**src/rtl/multicycle_computer_controller_main_fsm.sv**
```systemverilog
// Main sequencing FSM of the multicycle computer controller.
// Walks each instruction through fetch/decode/execute and drives Moore-style
// datapath enables (MEM_READY also gates fetch and memory-access states).
// Counts retired instructions in INSTR_CNT (wraps modulo 2^CNT_W).
// Optional build macro: HALT_ON_UNDEF_EN -- op=11 parks the FSM in s14 (HALT)
// until reset; when undefined, op=11 retires as a NOP.
module multicycle_computer_controller_main_fsm #(
  parameter int unsigned CNT_W = 16
) (
  input  logic             clk,
  input  logic             reset,
  input  logic [31:0]      INSTRUCTION,
  input  logic [3:0]       FLAGS,
  input  logic             MEM_READY,
  output logic [3:0]       current_state,
  output logic             IRWrite,
  output logic             PCWrite,
  output logic             AdrSrc,
  output logic             MemWrite,
  output logic             RegWrite,
  output logic             LinkWrite,
  output logic             FlagWrite,
  output logic [1:0]       ALUSrcA,
  output logic [1:0]       ALUSrcB,
  output logic [1:0]       ResultSrc,
  output logic [CNT_W-1:0] INSTR_CNT
);

  localparam logic [3:0] S_FETCH    = 4'd0;
  localparam logic [3:0] S_DECODE   = 4'd1;
  localparam logic [3:0] S_MEMADR   = 4'd2;
  localparam logic [3:0] S_MEMREAD  = 4'd3;
  localparam logic [3:0] S_MEMWB    = 4'd4;
  localparam logic [3:0] S_MEMWRITE = 4'd5;
  localparam logic [3:0] S_EXECUTER = 4'd6;
  localparam logic [3:0] S_ALUWB    = 4'd7;
  localparam logic [3:0] S_EXECUTEI = 4'd8;
  localparam logic [3:0] S_BRANCH   = 4'd9;
  localparam logic [3:0] S_SHIFTEX  = 4'd10;
  localparam logic [3:0] S_SHIFTWB  = 4'd11;
  localparam logic [3:0] S_CMPR     = 4'd12;
  localparam logic [3:0] S_UNUSED   = 4'd13;
  localparam logic [3:0] S_HALT     = 4'd14;
  localparam logic [3:0] S_CMPI     = 4'd15;

  logic [3:0]       state_q, state_d;
  logic [CNT_W-1:0] cnt_q, cnt_d;

  logic [3:0] cond;
  logic [1:0] op;
  logic       i_bit;
  logic [3:0] cmd;
  logic       s_bit;
  logic       link_bit;
  logic       cond_ok;
  logic       unused_instr_bits;

  assign cond     = INSTRUCTION[31:28];
  assign op       = INSTRUCTION[27:26];
  assign i_bit    = INSTRUCTION[25];
  assign cmd      = INSTRUCTION[24:21];
  assign s_bit    = INSTRUCTION[20];
  assign link_bit = INSTRUCTION[24];
  assign unused_instr_bits = ^INSTRUCTION[19:0];

  // Condition-code check against the NZCV flags presented this cycle
  function automatic logic cond_pass(input logic [3:0] c, input logic [3:0] f);
    logic n, z, cf, v;
    logic r;
    n  = f[3];
    z  = f[2];
    cf = f[1];
    v  = f[0];
    case (c)
      4'b0000: r = z;
      4'b0001: r = !z;
      4'b0010: r = cf;
      4'b0011: r = !cf;
      4'b0100: r = n;
      4'b0101: r = !n;
      4'b0110: r = v;
      4'b0111: r = !v;
      4'b1000: r = cf && !z;
      4'b1001: r = !cf || z;
      4'b1010: r = (n == v);
      4'b1011: r = (n != v);
      4'b1100: r = !z && (n == v);
      4'b1101: r = z || (n != v);
      4'b1110: r = 1'b1;
      default: r = 1'b0;
    endcase
    return r;
  endfunction

  assign cond_ok = cond_pass(cond, FLAGS);

  // Next-state decode
  always_comb begin
    state_d = state_q;
    case (state_q)
      S_FETCH:  if (MEM_READY) state_d = S_DECODE;
      S_DECODE: begin
        if (!cond_ok) begin
          state_d = S_FETCH;
        end else begin
          case (op)
            2'b00: begin
              if (cmd[3:2] == 2'b10)              state_d = i_bit ? S_CMPI : S_CMPR;
              else if (cmd == 4'b1101 && !i_bit)  state_d = S_SHIFTEX;
              else                                state_d = i_bit ? S_EXECUTEI : S_EXECUTER;
            end
            2'b01:   state_d = S_MEMADR;
            2'b10:   state_d = S_BRANCH;
            default: begin
`ifdef HALT_ON_UNDEF_EN
              state_d = S_HALT;
`else
              state_d = S_FETCH;
`endif
            end
          endcase
        end
      end
      S_MEMADR:   state_d = s_bit ? S_MEMREAD : S_MEMWRITE;
      S_MEMREAD:  if (MEM_READY) state_d = S_MEMWB;
      S_MEMWRITE: if (MEM_READY) state_d = S_FETCH;
      S_EXECUTER: state_d = S_ALUWB;
      S_EXECUTEI: state_d = S_ALUWB;
      S_SHIFTEX:  state_d = S_SHIFTWB;
      S_HALT: begin
`ifdef HALT_ON_UNDEF_EN
        state_d = S_HALT;
`else
        state_d = S_FETCH;
`endif
      end
      default:    state_d = S_FETCH;
    endcase
  end

  // Retire count: every entry into FETCH from another state
  always_comb begin
    cnt_d = cnt_q;
    if (state_q != S_FETCH && state_d == S_FETCH) cnt_d = cnt_q + CNT_W'(1);
  end

  // State and counter registers
  always_ff @(posedge clk or posedge reset) begin
    if (reset) begin
      state_q <= S_FETCH;
      cnt_q   <= '0;
    end else begin
      state_q <= state_d;
      cnt_q   <= cnt_d;
    end
  end

  // Moore-style datapath enables (MEM_READY gates fetch writes)
  always_comb begin
    IRWrite   = 1'b0;
    PCWrite   = 1'b0;
    AdrSrc    = 1'b0;
    MemWrite  = 1'b0;
    RegWrite  = 1'b0;
    LinkWrite = 1'b0;
    FlagWrite = 1'b0;
    ALUSrcA   = 2'b00;
    ALUSrcB   = 2'b00;
    ResultSrc = 2'b00;
    case (state_q)
      S_FETCH: begin
        IRWrite   = MEM_READY;
        PCWrite   = MEM_READY;
        ALUSrcA   = 2'b01;
        ALUSrcB   = 2'b10;
        ResultSrc = 2'b10;
      end
      S_MEMADR:   ALUSrcB = 2'b01;
      S_MEMREAD:  AdrSrc  = 1'b1;
      S_MEMWB: begin
        RegWrite  = 1'b1;
        ResultSrc = 2'b01;
      end
      S_MEMWRITE: begin
        AdrSrc   = 1'b1;
        MemWrite = 1'b1;
      end
      S_EXECUTEI: ALUSrcB = 2'b01;
      S_ALUWB, S_SHIFTWB: begin
        RegWrite  = 1'b1;
        FlagWrite = s_bit;
      end
      S_CMPR:     FlagWrite = 1'b1;
      S_CMPI: begin
        ALUSrcB   = 2'b01;
        FlagWrite = 1'b1;
      end
      S_BRANCH: begin
        ALUSrcA   = 2'b01;
        ALUSrcB   = 2'b01;
        ResultSrc = 2'b10;
        PCWrite   = 1'b1;
        LinkWrite = link_bit;
      end
      default: ;
    endcase
  end

  assign current_state = state_q;
  assign INSTR_CNT     = cnt_q;

endmodule
```
**config.mk**
```make
export PLATFORM = ihp-sg13g2
export DESIGN_NAME = multicycle_computer_controller_main_fsm
export DESIGN_NICKNAME = d
export VERILOG_FILES = /design/src/rtl/multicycle_computer_controller_main_fsm.sv
export SDC_FILE = /design/constraint.sdc
export NUM_CORES = 1
export LEC_CHECK = 0
export BUFFER_PORTS_ARGS = -buffer_cell sg13g2_buf_4
export CORE_ASPECT_RATIO = 1.25
export CORE_MARGIN = 22
export CORE_UTILIZATION = 42
export CTS_BUF_LIST = sg13g2_buf_16
export CTS_CLUSTER_SIZE = 4
export DETAILED_ROUTE_END_ITERATION = 16
export PLACE_DENSITY = 0.72
export SLEW_MARGIN = 20
export SYNTH_ARGS = -nofsm -noshare
export SYNTH_HDL_FRONTEND = slang
export SYNTH_SLANG_ARGS = --single-unit
```
**constraint.sdc**
```tcl
create_clock -name clk -period 1.33 [get_ports clk]
set_clock_uncertainty 0.15 [all_clocks]
set_input_delay 0.0665 -clock clk [delete_from_list [all_inputs] [get_ports clk]]
set_output_delay 0.0665 -clock clk [all_outputs]
set_load 0.02 [all_outputs]
```
==> flow_summary.ini, run 1 <==
[synth]
synth_area_leaders = dfrbpq_1, xnor2_1, nand4_1
synthCells = 174
syn_area_per_cell_sq_um = 14.8
synth_seq_area_share_pct = 38.0
yosysTopAreaCellShare_pct = 38.0
synth.distinct_cells = 32
synth_warnings = 1
syn-num-nets = 213
synth_seq_cells = 20
syn_area_sq_mm = 0.00258
synth_top_area_cell = dfrbpq_1

[route]
wl_mm = 5.85
dr.pass1.iters = 4
postRouteAntennaNets = 0
viasPerCell = 5.82
drt_iter0_drc = 77
vias = 1472
wire_per_inst_microns = 23.1
drc = 0

[finish]
stdcell_count = 253
drive_above_1_share_pct = 31.6
final_cell_mix = buf_4, buf_1, xnor2_1, dfrbpq_1, o21ai_1
post-route-cell-area_sq_mm = 0.00374
layout_commonest_cell = buf_4
diodes = 0
fin_nets = 291
area_delta_synth_final_pct = 45.0

[setup_path]
startpoint_type = flop
worstPathRequired_ns = 1.19
timing.rr.start = INSTR_CNT[1]
r2r_slack_ns = 0.04
timing.rr.end = INSTR_CNT[14]
crit_type = reg2reg
critPathTopFamily = simple AND/OR/NAND/NOR gates
critPathSlowestCell = and4_2
critPathArrivalTime_ns = 1.15
cpPeakStageDelay_ns = 0.19
crit_chain = and4_2 > and3_1 > and3_1 > and2_1 > nand4_1 > xnor2_1
crit_path_max_fanout = 3
crit_start = INSTR_CNT[1]
cp_common_cell = and3_1
reg2reg_depth = 6
crit_buf_inv = 0
cp-end-kind = flop

[cts]
cts.path.max_buffers = 2
cts_tree = done
htreeDepth = 2
cts_num_sinks = 20
path_clk_slew_ns = 0.02
clk_latency_ns = 0.13
cts_buffers = 5
cts_root_buf = buf_16
postCtsHoldBufs = 0

[power]
p_total_w = 0.00320
powerDensity_mw_per_mm2 = 857
p_leak_nw = 158
ir_worst_vdd_v = 0.00434

[sta]
rsz0062_at_grt = true
hold_viol_final = 0
period_minus_slack_ns = 1.29
slew_headroom_pct = 92.0
fin_ws_ns = 0.0392
drv_fanout = 0
fin_crit_sh_pct = 97.1
setup-violations-final = 0
drv_slew = 0
max_freq_ghz = 0.775
tightestPinTransition_ns = 0.202

[job]
cap_violations = 0

[min_path]
min_path_cells = 3
whs_endpoint = current_state[1]
min_from = INSTRUCTION[26]
holdCritPathClass = in2reg

[global_routing]
grt_usage_pct = 5.29
grt_overflow = 0
grt_max_degree = 9
antenna_found_initial = 0
grt_first_pass_wirelength_mm = 8.88
grt_pass1_vias = 1423

[placed_design]
port_buffers = 50
dpl_cell_area_sq_mm = 0.00341
place.detailed.hpwl_mm = 4.85
place_inst = 243
routabilityCongestion = 0.545
place_ws_ns = -0.0572

[floorplan]
die_area_sq_mm = 0.0150
die_w_microns = 114
start_util_pct = 44.5
rows = 22
core_area_sq_mm = 0.00579
die_h_microns = 132
tap_cells = 0
ios = 72

[run_status]
status = completed
## Yosys cell counts, drive strengths merged
library cell   n
nor2b          4
o21ai         14
nand2b         7
or4            3
inv            9
nand2          7
and2           7
nand3          9
nor4           3
tielo          1
a21oi          9
buf           11
nor3          12
nand3b         1
mux2           4
and4           3
and3           3
a22oi          2
dfrbpq        20
xnor2         18
nand4         12
or2            3
nor2          10
xor2           2
## flip-flops by register name (all words and copies together), names as in the netlist
| name | count |
|---|---|
| INSTR_CNT | 16 |
| current_state | 4 |
## how the worst max path moves through the flow
stage / endpoint / depth (start not counted) / slack (ns)
after detailed placement: INSTR_CNT[9] / 8 / -0.06
after global placement: INSTR_CNT[8] / 8 / -0.004
after floorplan: INSTR_CNT[15] / 7 / -0.04
after global routing: INSTR_CNT[14] / 6 / -0.03
after CTS: ALUSrcB[0] / 7 / 0.001
final: INSTR_CNT[14] / 6 / 0.04
## where the power goes
| group | internal, W | total, W | switching [W] |
|---|---|---|---|
| Sequential | 0.00102 | 0.00108 | 0.0000551 |
| Combinational | 0.000650 | 0.00138 | 0.000728 |
| Clock | 0.000553 | 0.000746 | 0.000193 |
| Total | 0.00223 | 0.00320 | 0.000975 |
## final cells by class
cell class                 instances  area, sq um
clock buffer                       5          227
sequential                        20          989
clock inverter                     3         16.3
timing repair buffer              82         1010
fill                             300         2050
tie                                1         7.26
multi-input combinational        133         1430
inverter                           9         50.8
## cells by family after synthesis
group | after synthesis | synth area share [%]
DFF | 20 | 38.0
other | 1 | 0.282
buffers and inverters | 20 | 6.97
AOI/OAI and AO/OA | 25 | 9.15
xor gates and xnor gates | 20 | 11.3
and+or+nand+nor | 84 | 31.4
muxes | 4 | 2.89
## tightest hold or removal path, delay by kind of cell
family | cells | cell delay (ns)
AO/OA/AOI/OAI | 2 | 0.16
buffers and inverters | 1 | 0.06
## per-stage QoR
| stage | utilization (%) | hold WS [ns] | setup TNS, ns |
|---|---|---|---|
| after global routing | 64.5 | 0.0600 | -0.0816 |
| after detailed placement | 58.9 | 0.126 | -0.275 |
| after CTS | 63.4 | 0.0378 | 0 |
| final | 64.5 | 0.0417 | 0 |
| after floorplan | - | 0.0576 | -0.0743 |
| after global placement | 58.9 | 0.122 | -0.00412 |
## per-layer routing
metal   wire (microns)  GRT usage, %
Metal2            3460          14.5
Metal3            2270          7.49
Metal4             125             0
Metal5               0             0
## repair_timing
action,CTS,global route
cloned,0,0
resized for setup,4,12
endpoints found under the setup margin,9,26
endpoints found under the hold margin,0,0
setup buffers,0,2
pin swaps,0,6
(Power assumes the default switching activity.)
==> inputs of run 2 (changes only) <==
--- a/config.mk
+++ b/config.mk
@@ -6,13 +6,16 @@
 export NUM_CORES = 1
 export LEC_CHECK = 0
 export BUFFER_PORTS_ARGS = -buffer_cell sg13g2_buf_4
+export CELL_PAD_IN_SITES_DETAIL_PLACEMENT = 0
+export CELL_PAD_IN_SITES_GLOBAL_PLACEMENT = 1
 export CORE_ASPECT_RATIO = 1.25
 export CORE_MARGIN = 22
-export CORE_UTILIZATION = 42
+export CORE_UTILIZATION = 33
 export CTS_BUF_LIST = sg13g2_buf_16
 export CTS_CLUSTER_SIZE = 4
 export DETAILED_ROUTE_END_ITERATION = 16
-export PLACE_DENSITY = 0.72
+export MAX_ROUTING_LAYER = Metal4
+export PLACE_DENSITY = 0.76
 export SLEW_MARGIN = 20
 export SYNTH_ARGS = -nofsm -noshare
 export SYNTH_HDL_FRONTEND = slang
==> run 2 against run 1 <==
Worst hold slack worse by 0.0059 ns. Flip-flop and latch count unchanged. Largest cell class unchanged. Non-clock buffer count rose by 1. Worst setup slack better by 0.028 ns. Critical path depth did not move. Fmax rose by 2.2%. Die area increased by 17%. Global-route usage grew 0.79 points. Register-to-register slack better by 0.03 ns. Combinational power up 4%. First-iteration DRC count down 34%.
==> flow_summary.ini, run 2 (synthesis gave the netlist of run 1 again) <==
[setup_path]
startpoint_type = flop
crit_type = reg2reg
crit_chain = and4_2 > and3_1 > and3_1 > and4_1 > nand3_1 > xnor2_1
cpPeakStageDelay_ns = 0.19
critPathArrivalTime_ns = 1.13
cp_common_cell = and3_1
reg2reg_depth = 6
crit_buf_inv = 0
critPathTopFamily = simple AND/OR/NAND/NOR gates
timing.rr.end = INSTR_CNT[15]
worstPathRequired_ns = 1.19
r2r_slack_ns = 0.07
critPathSlowestCell = dfrbpq_2
crit_path_max_fanout = 3
cp-end-kind = flop
timing.rr.start = INSTR_CNT[3]

[sta]
fin_crit_sh_pct = 95.0
drv_fanout = 0
hold_viol_final = 0
rsz0062_at_grt = true
drv_slew = 0
timing.hold.ws_ns = 0.0358
max_freq_ghz = 0.792
slew_headroom_pct = 90.9
setup-violations-final = 0
tns_ns = 0
period_minus_slack_ns = 1.26
tightestPinTransition_ns = 0.228

[cts]
cts.path.max_buffers = 2
clk_latency_ns = 0.13
htreeDepth = 2
path_clk_slew_ns = 0.02
cts_num_sinks = 20
cts_buffers = 5
cts_root_buf = buf_16
cts_tree = done

[global_routing]
antenna_found_initial = 0
grt_usage_pct = 6.09
grt_pass1_vias = 1449
grt_overflow = 0
grt_first_pass_wirelength_mm = 8.56
grt_max_degree = 9

[route]
wl_mm = 5.57
dr.pass1.iters = 4
drt_iter0_drc = 51
drc = 0
wire_per_inst_microns = 21.9
postRouteAntennaNets = 0
viasPerCell = 5.45
vias = 1384

[floorplan]
die_h_microns = 143
tap_cells = 0
core_area_sq_mm = 0.00744
rows = 25
die_area_sq_mm = 0.0176
start_util_pct = 34.6
die_w_microns = 123
ios = 72

[power]
p_leak_nw = 253
powerDensity_mw_per_mm2 = 864
p_total_w = 0.00325
ir_worst_vdd_v = 0.00745

[finish]
fin_nets = 292
stdcell_count = 254
final_cell_mix = buf_4, buf_1, xnor2_1, dfrbpq_1, o21ai_1
largest_reg_flops = 16
fillCellCount = 469
diodes = 0
layout_commonest_cell = buf_4
area_delta_synth_final_pct = 46.1
drive_above_1_share_pct = 31.9

[placed_design]
port_buffers = 50
place_inst = 243
place.detailed.hpwl_mm = 4.61
routabilityCongestion = 0.628

[min_path]
min_path_cells = 3
min_from = INSTRUCTION[26]
whs_endpoint = current_state[1]
holdCritPathClass = in2reg

[job]
cap_violations = 0

[run_status]
status = completed
==> run 2: cell count changes in the layout (fill, tap and decap cells not counted) <==
cell	delta
dfrbpq_2	+1
nor3_2	+2
buf_1	+3
dfrbpq_1	-1
nor3_1	-2
buf_8	+2
buf_4	-4
==> run 2: through the flow <==
stage,util [%],setup WS (ns),area [sq um]
floorplan,-,-0.0413,2590
global placement,45.9,-0.0289,3420
global route,50.6,-0.0172,3760
finish,50.6,0.0668,3760
detailed placement,45.9,-0.0361,3420
CTS,49.4,0.0277,3680
==> run 2: worst max path at each step <==
| stage | startpoint | end | slack, ns | cells after the start |
|---|---|---|---|---|
| floorplan | INSTR_CNT[1] | INSTR_CNT[15] | -0.04 | 7 |
| global placement | FLAGS[0] | INSTR_CNT[3] | -0.03 | 8 |
| detailed placement | FLAGS[0] | INSTR_CNT[8] | -0.04 | 8 |
| CTS | current_state[0] | INSTR_CNT[8] | 0.03 | 7 |
| global route | current_state[0] | INSTR_CNT[5] | -0.02 | 7 |
| finish | INSTR_CNT[3] | INSTR_CNT[15] | 0.07 | 6 |
==> run 2: repair_timing <==
| action | 4_1_cts | 5_1_grt |
|---|---|---|
| resized for setup | 4 | 11 |
| hold buffers | 0 | 0 |
| pin swaps | 1 | 8 |
| setup buffers | 0 | 3 |
| endpoints found under the setup margin | 6 | 22 |
==> run 2: cell type report <==
cell class	count	area (sq um)	share of cell area (%)
Clock inverter	3	16.3	0.434
Multi-Input combinational cell	133	1450	38.5
Clock buffer	5	227	6.03
Tie cell	1	7.26	0.193
Sequential cell	20	991	26.3
Inverter	9	50.8	1.35
Timing Repair Buffer	83	1020	27.2
==> run 2: worst reg2reg max path, stage by stage (launching register included) <==
cell      delay, ns
dfrbpq_2       0.19
and4_2         0.18
and3_1         0.13
and3_1         0.14
and4_1         0.14
nand3_1        0.10
xnor2_1        0.11
==> run 2: power breakdown <==
group / internal, W / switching [W]
registers: 0.00103 / 0.0000564
logic: 0.000708 / 0.000717
clock network: 0.000553 / 0.000188
==> run 2: metal layers <==
layer   GRT usage, %  wire length (microns)
Metal5             -                      0
Metal4             0                     26
Metal3          6.13                   2170
Metal2          12.1                   3370
